--- src/rtl/ucdp_clk_div_pkg.sv ---
// Shared types and constants for the programmable integer clock divider.
package ucdp_clk_div_pkg;

  // Divider run state.
  typedef enum logic [1:0] {
    IDLE = 2'd0,  // stopped, clk_o low, counter parked at 0
    RUN  = 2'd1,  // counting, run request present
    STOP = 2'd2   // run request gone, finishing the current period
  } state_e;

  // Smallest divisor that still yields a high and a low phase.
  localparam int unsigned DIV_MIN = 2;

  // Raise any divisor below DIV_MIN to DIV_MIN.
  function automatic int unsigned clamp_div(input int unsigned d);
    return (d < DIV_MIN) ? DIV_MIN : d;
  endfunction

endpackage : ucdp_clk_div_pkg

--- src/rtl/ucdp_clk_div.sv ---
// Programmable integer clock divider.
// Derives a registered divided clock clk_o and a one-cycle enable clk_en_o
// (last clk_i cycle of every clk_o period) from clk_i. Divisor updates and
// start/stop only take effect on period boundaries, so clk_o has no runts.
// Optional build macro: UCDP_CLK_DIV_DUTY50_EN adds a negedge flop that
// stretches the high phase of odd divisors by half a clk_i period (50% duty).
module ucdp_clk_div
  import ucdp_clk_div_pkg::*;
#(
  parameter int unsigned WIDTH       = 8,
  parameter int unsigned DEFAULT_DIV = 2
) (
  input  logic             clk_i,
  input  logic             rst_an_i,
  input  logic             en_i,
  input  logic [WIDTH-1:0] div_i,
  input  logic             upd_req_i,
  output logic             upd_ack_o,
  output logic             clk_o,
  output logic             clk_en_o,
  output logic             busy_o
);

  localparam logic [WIDTH-1:0] RST_DIV = WIDTH'(clamp_div(DEFAULT_DIV));
  localparam logic [WIDTH-1:0] MIN_DIV = WIDTH'(DIV_MIN);
  localparam logic [WIDTH-1:0] ONE     = WIDTH'(1);

  state_e           state_q, state_d;
  logic [WIDTH-1:0] cnt_q, cnt_d;
  logic [WIDTH-1:0] div_q, div_d;
  logic             clk_q, clk_d;
  logic             ack_q, ack_d;
  logic             done_q, done_d;   // current request already acknowledged

  logic             wrap;             // last cycle of the running period
  logic             upd_pend;         // request not yet served
  logic             load;             // divisor is taken this cycle
  logic [WIDTH-1:0] div_load;         // clamped incoming divisor

  assign wrap     = (state_q != IDLE) && (cnt_q == (div_q - ONE));
  assign upd_pend = upd_req_i && !done_q;
  assign load     = upd_pend && ((state_q == IDLE) || wrap);
  assign div_load = (div_i < MIN_DIV) ? MIN_DIV : div_i;

  // Next-state, counter, divisor-update and clock-phase decode.
  always_comb begin
    // NOTE: every variable driven here gets a default first so no path can
    // leave one unassigned and infer a latch.
    state_d = state_q;
    cnt_d   = cnt_q;
    div_d   = div_q;
    ack_d   = 1'b0;
    done_d  = done_q;

    // A request is served once; it re-arms only after the requester drops it.
    if (!upd_req_i) begin
      done_d = 1'b0;
    end

    // New divisor lands at the period boundary and governs the next period.
    if (load) begin
      div_d  = div_load;
      ack_d  = 1'b1;
      done_d = 1'b1;
    end

    unique case (state_q)
      IDLE: begin
        cnt_d = '0;
        if (en_i) begin
          state_d = RUN;
        end
      end
      RUN: begin
        cnt_d = wrap ? '0 : cnt_q + ONE;
        if (!en_i) begin
          state_d = STOP;
        end
      end
      STOP: begin
        cnt_d = wrap ? '0 : cnt_q + ONE;
        // Re-enable resumes the current period; otherwise drain to its end.
        if (en_i) begin
          state_d = RUN;
        end else if (wrap) begin
          state_d = IDLE;
        end
      end
      default: begin
        state_d = IDLE;
        cnt_d   = '0;
      end
    endcase

    // High for the first floor(D/2) counts of the period that starts now.
    clk_d = (state_d != IDLE) && (cnt_d < (div_d >> 1));
  end

  // State register with synchronous active-low reset.
  always_ff @(posedge clk_i) begin
    // NOTE: sequential state uses non-blocking assignments so every flop
    // samples the pre-edge values regardless of statement order.
    if (!rst_an_i) begin
      state_q <= IDLE;
      cnt_q   <= '0;
      div_q   <= RST_DIV;
      clk_q   <= 1'b0;
      ack_q   <= 1'b0;
      done_q  <= 1'b0;
    end else begin
      state_q <= state_d;
      cnt_q   <= cnt_d;
      div_q   <= div_d;
      clk_q   <= clk_d;
      ack_q   <= ack_d;
      done_q  <= done_d;
    end
  end

`ifdef UCDP_CLK_DIV_DUTY50_EN
  logic clk_neg_q;

  // Half-period extension of the high phase when the active divisor is odd.
  always_ff @(negedge clk_i) begin
    if (!rst_an_i) begin
      clk_neg_q <= 1'b0;
    end else begin
      clk_neg_q <= clk_q & div_q[0];
    end
  end

  assign clk_o = clk_q | clk_neg_q;
`else
  assign clk_o = clk_q;
`endif

  assign clk_en_o  = wrap;
  assign upd_ack_o = ack_q;
  assign busy_o    = (state_q != IDLE);

endmodule : ucdp_clk_div
--- config.mk ---
export PLATFORM = ihp-sg13g2
export DESIGN_NAME = ucdp_clk_div
export DESIGN_NICKNAME = d
export VERILOG_FILES = /design/src/rtl/ucdp_clk_div_pkg.sv /design/src/rtl/ucdp_clk_div.sv
export SDC_FILE = /design/constraint.sdc
export NUM_CORES = 1
export LEC_CHECK = 0
export ABC_AREA = 1
export BUFFER_PORTS_ARGS = -buffer_cell sg13g2_buf_2
export CAP_MARGIN = 20
export CORE_ASPECT_RATIO = 1.4
export CORE_UTILIZATION = 41
export CTS_BUF_LIST = sg13g2_buf_8
export CTS_CLUSTER_DIAMETER = 100
export DETAILED_ROUTE_END_ITERATION = 12
export PLACE_DENSITY = 0.72
export SYNTH_ARGS = -nofsm -noshare
export SYNTH_HDL_FRONTEND = slang
export SYNTH_SLANG_ARGS = --single-unit
export TNS_END_PERCENT = 10
--- constraint.sdc ---
create_clock -name clk_i -period 2.4 [get_ports clk_i]
set_clock_uncertainty 0.1 [all_clocks]
set_input_delay 0.24 -clock clk_i [delete_from_list [all_inputs] [get_ports clk_i]]
set_output_delay 0.24 -clock clk_i [all_outputs]
set_load 0.005 [all_outputs]
== Yosys cells after proc, flatten, opt, wreduce, memory -nomap -nowiden ==
Cells that the tools add are included.

* $add $sub $neg: 2
* $lt $le $gt $ge: 2
* Eq/ne operators: 4
* Muxes and demuxes: 12
* Reduce and logical (&&, ||, !) cells: 10

{| class="wikitable"
|+ Operator list
! kind !! number
|-
| 2-to-1 mux 8 bit || 4
|-
| adder 8 x 1 -> 8 bit, second input constant || 1
|-
| == test 8 bit || 1
|-
| less-than comparator 8 x 2 -> 1 bit, second input constant || 1
|-
| less-than comparator 8 x 7 -> 1 bit || 1
|-
| 2-to-1 mux 2 bit || 4
|-
| subtractor 8 x 1 -> 8 bit, second input constant || 1
|-
| one-hot mux 2 bit (3 select lines) || 1
|-
| logical AND 1 bit || 4
|-
| nonzero test 2 bit || 2
|-
| 2-to-1 mux 1 bit || 3
|-
| == test 2 x 1 -> 1 bit, second input constant || 1
|-
| == test 2 bit, second input constant || 1
|-
| zero test 2 bit || 1
|-
| inequality test 2 x 1 -> 1 bit, second input constant || 1
|-
| OR reduction 2 bit || 1
|-
| zero test 1 bit || 1
|-
| logical OR 1 bit || 1
|}

* Register bits after elaboration: 21
* Bits of input ports: 12

== Longest topological paths before layout ==
Gate-level depths: netlist of the first run.

* Depth in word-level cells: 8
* Mapped depth: 21

== Least setup slack after synthesis of the first run ==
Ideal clock, no wire load.

* Kind: reg2reg
* Start point: reg div_q[1]
* End point: reg clk_q, in the netlist clk_o
* Setup time: 0.123 ns
* Arrival: 1.455 ns
* Required time: 2.177 ns
* Setup slack: 0.723 ns
* Cell stages (with the launch flop): 19
* Period minus slack after synthesis: 1.677 ns
* Cell sequence: dfrbpq_1 > nor2_2 > nand3_1 > nor2_2 > nand2_1 > nand2_1 > xnor2_1 > nor2_1 > nand2_2 > nand2_2 > nand2_2 > buf_4 > o21ai_1 > nor2_1 > nor2_2 > nand2_2 > nand2_2 > nand2_2 > a21oi_2

* Cells in the longest elaborated chain, start to end: 8
* Elaborated cells on any way between the ends: 14
* Those cells by class: 1 x add/sub; 1 x order compare; 1 x eq/ne; 6 x mux; 5 x reduce/logical

{| class="wikitable"
|+ Ends and longest elaborated chain
! item !! RTL line !! RTL
|-
| start: declaration || ucdp_clk_div.sv:30 || <nowiki>logic [WIDTH-1:0] div_q, div_d;</nowiki>
|-
| start signal: assignment || ucdp_clk_div.sv:113 || <nowiki>div_q <= div_d;</nowiki>
|-
| subtractor 8 x 1 -> 8 bit || ucdp_clk_div.sv:40 || <nowiki>assign wrap = (state_q != IDLE) && (cnt_q == (div_q - ONE));</nowiki>
|-
| == test 8 bit || ucdp_clk_div.sv:40 ||
|-
| logical AND 1 bit || ucdp_clk_div.sv:40 ||
|-
| logical OR 1 bit or 2-to-1 mux 2 bit (tied branches) || ucdp_clk_div.sv:42, ucdp_clk_div.sv:85 ||
|-
| logical AND 1 bit or 2-to-1 mux 2 bit (tied branches) || ucdp_clk_div.sv:42, ucdp_clk_div.sv:83 ||
|-
| 2-to-1 mux 8 bit or one-hot mux 2 bit (3 select lines) (tied branches) || ucdp_clk_div.sv:61, ucdp_clk_div.sv:67 ||
|-
| less-than comparator 8 x 7 -> 1 bit or nonzero test 2 bit (tied branches) || ucdp_clk_div.sv:96 || <nowiki>clk_d = (state_d != IDLE) && (cnt_d < (div_d >> 1));</nowiki>
|-
| logical AND 1 bit (*) || ucdp_clk_div.sv:96 ||
|-
| end signal: assignment || ucdp_clk_div.sv:114 || <nowiki>clk_q <= clk_d;</nowiki>
|-
| end: declaration || ucdp_clk_div.sv:31 || <nowiki>logic clk_q, clk_d;</nowiki>
|}

Every way passes the cells marked *; elsewhere a longest branch is shown, timed or not.
A chain may end at the register's enable or synchronous reset.

== Final worst setup path of the first run ==
* Start point: reg div_q[0]
* End point: reg clk_q, in the netlist clk_o

* Cells in the longest elaborated chain, start to end: 8
* Elaborated cells on any way between the ends: 14
* Those cells by class: 1 x add/sub; 1 x order compare; 1 x eq/ne; 6 x mux; 5 x reduce/logical

{| class="wikitable"
|+ Ends and longest elaborated chain
! item !! RTL line
|-
| subtractor 8 x 1 -> 8 bit (*) || ucdp_clk_div.sv:40
|-
| == test 8 bit (*) || ucdp_clk_div.sv:40
|-
| logical AND 1 bit (*) || ucdp_clk_div.sv:40
|-
| logical OR 1 bit or 2-to-1 mux 2 bit (tied branches) || ucdp_clk_div.sv:42, ucdp_clk_div.sv:85
|-
| logical AND 1 bit or 2-to-1 mux 2 bit (tied branches) || ucdp_clk_div.sv:42, ucdp_clk_div.sv:83
|-
| 2-to-1 mux 8 bit or one-hot mux 2 bit (3 select lines) (tied branches) || ucdp_clk_div.sv:61, ucdp_clk_div.sv:67
|-
| less-than comparator 8 x 7 -> 1 bit or nonzero test 2 bit (tied branches) || ucdp_clk_div.sv:96
|-
| logical AND 1 bit (*) || ucdp_clk_div.sv:96
|}

Marks and branches as above.

==> summary.md, run 1 <==
| Metric | Value |
|---|---|
| Row count | `23` |
| Fmax | `approximately 0.5 GHz` |
| Longest Clk Path Bufs | `2` |
| Final setup viols | `0` |
| Fin util | `about 50%` |
| Final net count | `roughly 250` |
| Final WL | `slightly above 4000 µm` |
| Initial drt markers | `68` |
| Ports | `16` |
| Largest cells by area after synthesis | `dfrbpq_1 (42%), nor2_1 (11%), nand2_1 (10%)` |
| DP HPWL | `about 3400 µm` |
| Most common cell on crit path | `nand2_2` |
| Post-CTS sizing | `0` |
| Design Power | `0.840 mW` |
| Clock transition at path regs | `0.03 ns` |
| CP arrival | `about 1.9 ns` |
| GRT Total Usage | `a little under 5%` |
| Dpl ws | `between 0.4 and 0.5 ns` |
| Non-filler cells, final | `around 240` |
| H-tree Lvls | `2` |
| Latest clock arrival within the worst-skew pair | `roughly 0.14 ns` |
| Final Critical Period | `2.00 ns` |
| CP cell instances | `nor2_2 > nand3_1 > nor2_2 > nand3_1 > nand2_1 > nor2_1 > nor2_2 > nand2_2 > nand2_2 > nand2_2 > buf_1 > o21ai_1 > nor2_1 > nor2_2 > nand2_2 > nand2_2 > nand2_2 > a21oi_2` |
| Slew Limit Fails | `0` |
| RSZ-0062 raised after global routing | `false` |
| Die extent in y | `between 100 and 150 µm` |
| Total grt overflow | `0` |
| Pins over their fanout limit | `0` |
| Top FF cell, synth | `dfrbpq_1` |
| Root buf cell | `buf_8` |
| Period utilization | `83.3%` |
| Vias | `1168` |
| Area Overhead vs Synth | `17.0%` |
| Inst Count DP | `roughly 230` |
| CTS buffer count | `5` |
| Leak | `approximately 180 nW` |
| Die area | `around 13000 µm²` |
| Post-CTS setup buffers | `0` |
| ANT cells | `0` |
| Vias in the first global route | `1147` |
| Layout fillers | `354` |
| Effective utilization at floorplan | `43.4%` |
| I/O Buffers | `15` |
| Critical Path Max Stage Delay | `around 0.19 ns` |
| Number of synthesized register bits | `21` |
| Area post-placement | `2730 µm²` |
| Synth cell types | `23` |
| FF/Latch Area | `a little over 1000 µm²` |
| Drt pass-1 iters | `4` |
| Post-synthesis cell count | `197` |
| DIE WIDTH | `between 100 and 150 µm` |
| Slew @ Worst Pin | `roughly 0.18 ns` |
| DRC | `0` |
| Worst path slowest cell | `dfrbpq_1` |
| Antenna viol nets, final | `0` |
| WS Path Type | `reg -> reg` |
| Routed vias/inst | `between 4 and 5` |
| Fin worst setup slack | `around 0.4 ns` |
| Clock sink count | `21` |
| Final Cell Area | `2860 µm²` |
| Initial antenna violation count | `0` |
| Metal4 wire length | `around 68 µm` |
| Rel. slew slack | `92.8%` |
| PwrDens | `between 200 and 300 nW/µm²` |
| Post-Route Setup TNS | `0 ns` |
| Synth Warn # | `1` |
| Peak supply drop | `between 2 and 2.5 mV` |
| Register area share after synthesis | `between 40% and 50%` |
| Result of the run | `completed` |
| Cell Area, Synth | `around 2400 µm²` |
| Mean Syn Cell Area | `12.4 µm²` |
| Yosys top cell by area | `dfrbpq_1` |
| Area share of the largest cell type after synthesis | `42.0%` |
| Smallest hold slack | `0.159 ns` |
| Share of cells above drive strength 1 | `13.3%` |
| TritonCTS clock tree | `built` |
| Wire length per cell | `between 15 and 20 µm` |
| Post-route Metal2 wirelength | `between 2000 and 3000 µm` |
| Maximum number of pins on one net before global-route repair | `9` |
| Core ar. | `5630 µm²` |
| Critical Path Start Type | `register` |
| Area of the multi-input gates | `approximately 1200 µm²` |
| Hold-fix buffers at CTS | `0` |
| CP max FO | `8` |
| N_taps | `0` |
| GP Congestion | `0.478` |
| Hold/Removal Path Class | `in -> reg` |
| Final hold violation count | `0` |
| First-pass GRT wire length | `about 6700 µm` |
| Metal3 routed WL | `about 1300 µm` |
| Max_cap viols | `0` |
| Crit end category | `register` |
| Worst Path Required | `between 2 and 2.5 ns` |
==> final timing paths <==
| path | cells past startpoint | from | slack (ns) | to |
|---|---|---|---|---|
| setup / recovery | 18 | div_q[0] | 0.40 | clk_o |
| setup reg to reg | 18 | div_q[0] | 0.40 | clk_o |
| hold reg to reg | 2 | div_q[0] | 0.23 | div_q[0] |
| hold / removal | 2 | rst_an_i | 0.16 | div_q[1] |
==> kinds of logic after synthesis <==
logic type	after synthesis	share of synthesized area (%)
AND/OR/NAND/NOR	113	37.7
buffers and inverters	38	8.90
flip-flops	21	42.0
AO/OA/AOI/OAI	16	6.37
XOR/XNOR	8	4.74
other	1	0.297
==> layout make-up <==
class / count / share of cell area [%]
tie cells: 21 / 5.32
repair buffers: 18 / 5.51
inverters: 36 / 6.84
clock inverters: 3 / 0.570
multi-input cells: 137 / 41.7
flip-flops and latches: 21 / 35.9
clock buffers: 5 / 4.12
==> cell usage after synthesis, drive strengths merged, types with 2 or more instances <==
cell / number
nor2: 42
a22oi: 3
nand2: 42
inv: 36
a21oi: 9
xor2: 2
dfrbpq: 21
xnor2: 6
nand4: 2
nor3: 7
o21ai: 4
nor2b: 5
buf: 2
nand3: 11
==> metal layers <==
metal / part of all wire [%] / vias to the layer above / global-route usage (%)
Metal4: 1.7 / 0 / 0
Metal3: 31 / 14 / 5.94
Metal5: 0 / - / 0
Metal2: 67 / 465 / 14.8
Metal1: - / 689 / -
==> power breakdown <==
part	total [mW]	switching, mW	internal, mW
logic	0.0899	0.0565	0.0333
clock network	0.251	0.0937	0.157
registers	0.499	0.00763	0.491
==> state kept, by name (all words and copies together), names as in the netlist <==
register,flops
state_q,2
done_q,1
div_q,8
cnt_q,8
clk_o,1
upd_ack_o,1
==> worst max-delay path: cells and delay by family (launching register included) <==
family | cells | cell delay (ns)
DFF | 1 | 0.19
and+or+nand+nor | 15 | 1.20
buffers and inverters | 1 | 0.16
AOI/OAI and AO/OA | 2 | 0.23
==> placed cells by master, fill, tap and decap left out, types with 2 or more instances in the layout <==
cell and count:
tiehi 21, buf_2 15, xnor2_1 6, o21ai_1 4, a22oi_1 3, nand4_1 2
buf_8 5, nand2_1 35, nor3_1 7, nor2_2 4, nand3_1 11, inv_1 39
xor2_1 2, a21oi_1 8, dfrbpq_1 21, nor2b_1 5, nand2_2 7, nor2_1 38
buf_1 3
Note: power is estimated with default switching activity, not from simulation.
==> run 2: changes to the inputs <==
--- a/config.mk
+++ b/config.mk
@@ -5,7 +5,7 @@
 export SDC_FILE = /design/constraint.sdc
 export NUM_CORES = 1
 export LEC_CHECK = 0
-export ABC_AREA = 1
+export ABC_AREA = 0
 export BUFFER_PORTS_ARGS = -buffer_cell sg13g2_buf_2
 export CAP_MARGIN = 20
 export CORE_ASPECT_RATIO = 1.4
@@ -13,7 +13,7 @@
 export CTS_BUF_LIST = sg13g2_buf_8
 export CTS_CLUSTER_DIAMETER = 100
 export DETAILED_ROUTE_END_ITERATION = 12
-export PLACE_DENSITY = 0.72
+export PLACE_DENSITY = 0.73
 export SYNTH_ARGS = -nofsm -noshare
 export SYNTH_HDL_FRONTEND = slang
 export SYNTH_SLANG_ARGS = --single-unit
==> constraint.sdc (replaced) <==
create_clock -name clk_i -period 1.6 [get_ports clk_i]
set_clock_uncertainty 0.1 [all_clocks]
set_input_delay 0.16 -clock clk_i [delete_from_list [all_inputs] [get_ports clk_i]]
set_output_delay 0.16 -clock clk_i [all_outputs]
set_load 0.005 [all_outputs]
==> run 2 against run 1 <==
Effect of this change:
- the flow now finishes with violations (negative setup slack)
- routed wire length is 35% higher
- die area is 8.0% higher
- largest power group unchanged
- area after synthesis is 12% higher
- first-iteration DRC count is 110% higher
- worst hold slack worse by 0.068 ns
- core utilization is 5.4 points higher
- synthesized cell count is 2.0% lower
- sequential share of layout area is 7.6 points lower
- count of clock-buffer cells in the layout stayed put
- global-route usage is 1.0 points higher
- combinational power is 140% higher
- sequential cell count stayed put
==> summary.md, run 2 <==
| Metric | Value |
|---|---|
| RSZ-0062 raised after global routing | `true` |
| Worst flop-to-flop path startpoint | `div_q[3]` |
| Max_cap viols | `0 (unchanged)` |
| Mean Syn Cell Area | `14.2 µm² (+14%)` |
| CP cell instances | `nor4_2 > buf_1 > nor2_1 > a221oi_1 > nor4_2 > o21ai_1 > buf_4 > mux2_1 > a221oi_1 > o21ai_1 > a221oi_1 > a221oi_1` |
| Worst Path Required | `1.51 ns (-0.81 ns)` |
| Yosys top cell by area | `dfrbpq_1` |
| Ports | `16 (unchanged)` |
| P_sw | `0.264 mW (+67%)` |
| Latest clock arrival within the worst-skew pair | `0.14 ns (about the same)` |
| Die area | `13700 µm² (+8.0%)` |
| H-tree Lvls | `2 (unchanged)` |
| Final net count | `307 (+22%)` |
| Clock transition at path regs | `0.03 ns (about the same)` |
| Most common cell on crit path | `a221oi_1` |
| N_taps | `0 (unchanged)` |
| DRC | `0 (unchanged)` |
| Pins over their fanout limit | `0 (unchanged)` |
| Smallest hold slack | `0.0909 ns (-0.0683 ns)` |
| DP HPWL | `4510 µm (+32%)` |
| Failing checks | `negative setup slack` |
| Layout fillers | `396 (+12%)` |
| Worst hold stages | `3 (+1)` |
| Synth cell types | `27 (+17%)` |
| Maximum number of pins on one net before global-route repair | `9 (unchanged)` |
| Area of the multi-input gates | `1610 µm² (+35%)` |
| Slew @ Worst Pin | `0.229 ns (+0.0483 ns)` |
| CP arrival | `1.90 ns (-0.02 ns)` |
| Core ar. | `6490 µm² (+15%)` |
| Drt pass-1 iters | `4 (unchanged)` |
| Clock share of power | `28.3% (-1.6 points)` |
| Hold-fix buffers at CTS | `0 (unchanged)` |
| Longest Clk Path Bufs | `2 (unchanged)` |
| GRT Total Usage | `5.99% (+1.0 points)` |
| Dpl ws | `-0.418 ns (-0.822 ns)` |
| Area Overhead vs Synth | `33.3%` |
| Flop-to-flop setup slack | `-0.38 ns (-0.79 ns)` |
| Largest cells by area after synthesis | `dfrbpq_1 (38%), nor2_1 (7.7%), mux2_1 (6.6%)` |
| Area post-placement | `3440 µm² (+26%)` |
| WS Path Type | `reg -> reg` |
| Area share of the largest cell type after synthesis | `37.6% (-4.4 points)` |
| TritonCTS clock tree | `built` |
| Leak | `189 nW (+3.7%)` |
| Root buf cell | `buf_8` |
| Logic gate share of total power | `16.0% (+5.3 points)` |
| Worst path slowest cell | `dfrbpq_2` |
| Final hold violation count | `0 (unchanged)` |
| Most numerous cell in the Yosys netlist | `nor2_1` |
| Post-synthesis cell count | `193 (-2.0%)` |
| Initial drt markers | `144 (+110%)` |
| Clock sink count | `21 (unchanged)` |
| CP max FO | `6 (-2)` |
| Worst setup endpoint | `clk_o` |
| Routed vias/inst | `5.42 (+12%)` |
| First-pass GRT wire length | `8830 µm (+32%)` |
| Fmax | `0.504 GHz (+0.72%)` |
| Final Cell Area | `3650 µm² (+27%)` |
| Antenna viol nets, final | `0 (unchanged)` |
| R2R depth | `12 (-6)` |
| Cell Area, Synth | `2740 µm² (+12%)` |
| Rel. slew slack | `90.9% (-1.9 points)` |
| GP Congestion | `0.451 (-5.7%)` |
| CP startpoint | `div_q[3]` |
| Wire length per cell | `18.6 µm (+9.8%)` |
| Share of cells above drive strength 1 | `14.9% (+1.6 points)` |
| Total grt overflow | `0 (unchanged)` |
| Final Critical Period | `1.98 ns (-0.0143 ns)` |
| Fin worst setup slack | `-0.385 ns (-0.786 ns)` |
| DIE WIDTH | `104 µm (+3.7%)` |
| Register area share after synthesis | `37.6% (-4.4 points)` |
| FF/Latch Area | `1030 µm² (+0.53%)` |
| Worst r2r dst | `clk_o` |
| Vias in the first global route | `1532 (+34%)` |
| I/O Buffers | `15 (unchanged)` |
| Flop pwr share | `55.7% (-3.7 points)` |
| Top FF cell, synth | `dfrbpq_1` |
| Synth cell count leaders | `nor2_1 (29), dfrbpq_1 (21), nand2_1 (14)` |
| Crit end category | `register` |
| Most frequent cells in the layout | `buf_1 (54), nor2_1 (27), buf_2 (23), tiehi (21), dfrbpq_1 (18)` |
| Critical Path Start Type | `register` |
| Peak supply drop | `5.52 mV (+140%)` |
| Result of the run | `finished, violations left` |
| Internal cell power | `1.08 mW (+58%)` |
| Row count | `25 (+8.7%)` |
| Critical Path Max Stage Delay | `0.20 ns (about the same)` |
| PwrDens | `368 nW/µm² (+25%)` |
| Hold/Removal Path Class | `in -> reg` |
| CTS buffer count | `5 (unchanged)` |
| Final setup viols | `15 (+15)` |
| Switching part of the total | `19.7% (+0.92 points)` |
| Die extent in y | `132 µm (+4.1%)` |
| Top Registers | `cnt_q x8, div_q x8, state_q x2` |
| Slew Limit Fails | `0 (unchanged)` |
| Vias | `1603 (+37%)` |
| Final WL | `5500 µm (+35%)` |
| Most common cell after layout, fill and taps aside | `buf_1` |
| Effective utilization at floorplan | `42.2% (-1.3 points)` |
| Period utilization | `124% (+41 points)` |
| Number of synthesized register bits | `21 (unchanged)` |
| ANT cells | `0 (unchanged)` |
| Initial antenna violation count | `0 (unchanged)` |
| Synth Warn # | `1 (unchanged)` |
==> run 2: worst max-delay path: cells and delay by family (launching register included) <==
family / cells / cell delay (ns)
AND/OR/NAND/NOR: 3 / 0.30
AO/OA/AOI/OAI: 6 / 0.79
multiplexers: 1 / 0.19
buffers and inverters: 2 / 0.26
flip-flops: 1 / 0.20
==> run 2: metal layers <==
metal | GRT usage, % | wire (µm)
Metal5 | 0 | 0
Metal4 | 0.211 | 499
Metal3 | 7.19 | 1820
Metal2 | 18.0 | 3190
==> run 2: worst min path at each step <==
stage,startpoint,slack (ns),to
after floorplan,rst_an_i,0.12,div_q[1]
after global placement,en_i,0.23,state_q[0]
after detailed placement,en_i,0.23,state_q[0]
after CTS,en_i,0.08,state_q[0]
after global routing,en_i,0.1,state_q[0]
final,en_i,0.09,state_q[0]
==> run 2: logic make-up (layout without fill, tap and decap cells) <==
kind of cell / Yosys count / in the layout / share of synthesized area, %
compound gates: 32 / 32 / 12.3
other cells: 1 / 21 / 0.265
buf+inv: 17 / 100 / 4.18
flops: 21 / 21 / 37.6
xor+xnor: 12 / 12 / 6.37
mux: 10 / 10 / 6.63
simple gates: 100 / 100 / 32.6
==> run 2: power by group through the flow <==
stage	clock network [mW]	registers (mW)	logic, mW
after floorplan	0	0.754	0.115
after global placement	0	0.752	0.199
after detailed placement	0	0.753	0.201
after CTS	0.389	0.747	0.207
after global routing	0.419	0.749	0.237
final	0.380	0.747	0.214
==> run 2: stage by stage <==
stage	utilization (%)	power, mW	TNS, ns	instances
3_3_place_gp	53.1	0.952	-1.94	285
4_1_cts	55.6	1.34	-1.03	294
6_report	56.2	1.34	-1.48	296
5_1_grt	56.2	1.40	-3.20	296
3_5_place_dp	53.1	0.954	-2.53	285
2_1_floorplan	-	0.870	-0.351	213
==> run 2: what timing repair did <==
item,in CTS,in global routing
pin swaps,7,4
cloned,0,0
resized for setup,7,7
endpoints found under the setup margin,14,16
setup buffers,1,2
==> run 2: final cells by class <==
class	count	area share, %
multi-input cells	154	44.2
flip-flops and latches	21	28.4
repair buffers	80	17.7
tie cells	21	4.18
clock buffers	5	3.23
inverters	12	1.89
clock inverters	3	0.448
==> run 3: changes to the inputs <==
--- a/config.mk
+++ b/config.mk
@@ -8,12 +8,14 @@
 export ABC_AREA = 0
 export BUFFER_PORTS_ARGS = -buffer_cell sg13g2_buf_2
 export CAP_MARGIN = 20
+export CELL_PAD_IN_SITES_DETAIL_PLACEMENT = 0
+export CELL_PAD_IN_SITES_GLOBAL_PLACEMENT = 1
 export CORE_ASPECT_RATIO = 1.4
 export CORE_UTILIZATION = 41
 export CTS_BUF_LIST = sg13g2_buf_8
 export CTS_CLUSTER_DIAMETER = 100
 export DETAILED_ROUTE_END_ITERATION = 12
-export PLACE_DENSITY = 0.73
+export PLACE_DENSITY = 0.88
 export SYNTH_ARGS = -nofsm -noshare
 export SYNTH_HDL_FRONTEND = slang
 export SYNTH_SLANG_ARGS = --single-unit
==> constraint.sdc (replaced) <==
create_clock -name clk_i -period 1.6 [get_ports clk_i]
set_clock_uncertainty 0.1 [all_clocks]
set_input_delay 0.32 -clock clk_i [delete_from_list [all_inputs] [get_ports clk_i]]
set_output_delay 0.32 -clock clk_i [all_outputs]
set_load 0.005 [all_outputs]
==> run 3 against run 2 <==
Effect of this change:
- worst hold slack better by 0.16 ns
- core utilization up 5.1 points
- the flow still finishes with violations (negative setup slack)
- register-to-register slack worse by 0.06 ns
- final area up 9.1%
- critical path type unchanged
- global-route usage up 0.46 points
- critical endpoint unchanged
- cell count up 7.8%
==> summary.md, run 3 (synthesis results as in run 2) <==
| Metric | Value |
|---|---|
| Result of the run | `finished, violations left` |
| Failing checks | `negative setup slack` |
| Internal cell power | `1.11 mW (+3.4%)` |
| Worst r2r dst | `clk_o` |
| ANT cells | `0 (unchanged)` |
| TritonCTS clock tree | `built` |
| Worst Path Required | `1.51 ns (about the same)` |
| Most common cell on crit path | `a221oi_1` |
| Final Critical Period | `2.04 ns (+0.0596 ns)` |
| Peak supply drop | `4.73 mV (-14%)` |
| RSZ-0062 raised after global routing | `true` |
| Crit end category | `register` |
| CP cell instances | `nor4_2 > buf_2 > xor2_1 > a221oi_1 > nor4_2 > o21ai_1 > buf_2 > mux2_1 > a221oi_1 > o21ai_1 > a221oi_1 > a221oi_1` |
| Final hold violation count | `0 (unchanged)` |
| Top Registers | `cnt_q x8, div_q x8, state_q x2` |
| Initial drt markers | `153 (+6.3%)` |
| Final Cell Area | `3980 µm² (+9.1%)` |
| Drt pass-1 iters | `4 (unchanged)` |
| Flop pwr share | `53.5% (-2.2 points)` |
| Hold Crit Start | `en_i` |
| CP arrival | `1.96 ns (+0.06 ns)` |
| Latest clock arrival within the worst-skew pair | `0.15 ns (about the same)` |
| Final WL | `6050 µm (+10%)` |
| Critical Path Start Type | `register` |
| Post-Route Setup TNS | `-2.29 ns (-0.815 ns)` |
| Longest Clk Path Bufs | `2 (unchanged)` |
| Ports | `16 (unchanged)` |
| Most frequent cells in the layout | `buf_1 (64), buf_2 (33), nor2_1 (26), tiehi (21), dfrbpq_1 (18)` |
| P_sw | `0.284 mW (+7.4%)` |
| Worst setup endpoint | `clk_o` |
| First-pass GRT wire length | `9810 µm (+11%)` |
| Vias in the first global route | `1703 (+11%)` |
| Clock transition at path regs | `0.03 ns (about the same)` |
| CTS buffer count | `5 (unchanged)` |
| Worst flop-to-flop path startpoint | `div_q[0]` |
| Rel. slew slack | `89.6% (-1.3 points)` |
| Slew Limit Fails | `0 (unchanged)` |
| Most common cell after layout, fill and taps aside | `buf_1` |
| I/O Buffers | `15 (unchanged)` |
| Hold-fix buffers at CTS | `0 (unchanged)` |
| Area post-placement | `3530 µm² (+2.5%)` |
| R2R depth | `12 (unchanged)` |
| Maximum number of pins on one net before global-route repair | `9 (unchanged)` |
| Max_cap viols | `0 (unchanged)` |
| DIE WIDTH | `104 µm (unchanged)` |
| Effective utilization at floorplan | `42.2% (unchanged)` |
| Period utilization | `128% (+3.7 points)` |
| Wire length per cell | `19.0 µm (+2.0%)` |
| PwrDens | `351 nW/µm² (-4.5%)` |
| Final setup viols | `18 (+3)` |
| Antenna viol nets, final | `0 (unchanged)` |
| Fmax | `0.489 GHz (-2.9%)` |
| Pins over their fanout limit | `0 (unchanged)` |
| Worst path slowest cell | `a221oi_1` |
| Share of cells above drive strength 1 | `20.4% (+5.5 points)` |
| Root buf cell | `buf_8` |
| Logic gate share of total power | `19.1% (+3.1 points)` |
| DRC | `0 (unchanged)` |
| CP startpoint | `div_q[0]` |
| Hold/Removal Path Class | `in -> reg` |
| Core ar. | `6490 µm² (unchanged)` |
| Die area | `13700 µm² (unchanged)` |
| Clock sink count | `21 (unchanged)` |
| Leak | `174 nW (-8.0%)` |
| Final net count | `330 (+7.5%)` |
| Critical Path Max Stage Delay | `0.21 ns (about the same)` |
| Layout fillers | `374 (-5.6%)` |
| Inst Count DP | `291 (+2.1%)` |
| Design Power | `1.40 mW (+4.2%)` |
| N_taps | `0 (unchanged)` |
| Vias | `1756 (+9.5%)` |
| Slew @ Worst Pin | `0.261 ns (+0.0316 ns)` |
| Flop-to-flop setup slack | `-0.44 ns (-0.06 ns)` |
| Total grt overflow | `0 (unchanged)` |
| GRT Total Usage | `6.45% (+0.46 points)` |
| H-tree Lvls | `2 (unchanged)` |
| Clock share of power | `27.4% (-0.9 points)` |
| CP max FO | `4 (-2)` |
| Fin worst setup slack | `-0.444 ns (-0.0596 ns)` |
| Area Overhead vs Synth | `45.4%` |
| WS Path Type | `reg -> reg` |
| Switching part of the total | `20.3% (+0.60 points)` |
| GP Congestion | `0.468 (+3.7%)` |
| Non-filler cells, final | `319 (+7.8%)` |
| Row count | `25 (unchanged)` |
| Dpl ws | `-0.473 ns (-0.0543 ns)` |
| DP HPWL | `4590 µm (+1.8%)` |
| Initial antenna violation count | `0 (unchanged)` |
| Routed vias/inst | `5.50 (+1.6%)` |
| Die extent in y | `132 µm (unchanged)` |
[run 3: changes by cell type in the layout (fill, tap and decap cells not counted), moves of 2 or more]
cell / change
nor4_1: -4
buf_4: -2
nor4_2: +4
buf_1: +10
buf_2: +10
buf_8: +4
[run 3: layout make-up]
type                            count  area, µm²  share of cell area, %
Multi-Input combinational cell    154       1670                   42.0
Sequential cell                    21       1030                   26.0
Timing Repair Buffer              103        918                   23.1
Tie cell                           21        152                   3.83
Clock buffer                        5        118                   2.96
Inverter                           12       68.9                   1.73
Clock inverter                      3       16.3                  0.410
[run 3: worst min-delay path by stage]
stage,end,depth (start not counted)
after floorplan,cnt_q[0],1
after global routing,state_q[0],3
final,state_q[0],3
after detailed placement,done_q,2
after global placement,done_q,2
after CTS,state_q[0],3
[run 3: routing by layer]
metal	up-vias	GRT usage, %	wire, µm	part of all wire (%)
Metal2	762	18.8	3570	59
Metal5	-	0	0	0
Metal3	74	8.20	2040	34
Metal4	0	0.211	446	7.4
Metal1	920	-	-	-
[run 3: metrics by stage]
| step | hold slack, ns | util, % |
|---|---|---|
| finish | 0.247 | 61.3 |
| global placement | 0.260 | 54.4 |
| floorplan | 0.195 | - |
| CTS | 0.236 | 58.6 |
| detailed placement | 0.276 | 54.4 |
| global route | 0.243 | 61.3 |
[run 3: critical path: cells and delay by family (launching register included)]
kind | cells | cell delay (ns)
buffers and inverters | 2 | 0.27
muxes | 1 | 0.20
and+or+nand+nor | 2 | 0.20
xor gates and xnor gates | 1 | 0.07
AOI/OAI and AO/OA | 6 | 0.88
DFF | 1 | 0.19
[run 3: repair_timing]
| action | in CTS | in global routing |
|---|---|---|
| endpoints found under the setup margin | 17 | 19 |
| setup buffers | 16 | 6 |
| resized for setup | 9 | 27 |
| pin swaps | 9 | 10 |
[run 3: power groups by stage]
stage | Sequential, mW | Combinational, mW | Clock [mW]
2_1_floorplan | 0.754 | 0.115 | 0
3_3_place_gp | 0.753 | 0.213 | 0
3_5_place_dp | 0.753 | 0.216 | 0
4_1_cts | 0.747 | 0.234 | 0.392
5_1_grt | 0.749 | 0.296 | 0.414
6_report | 0.747 | 0.267 | 0.383
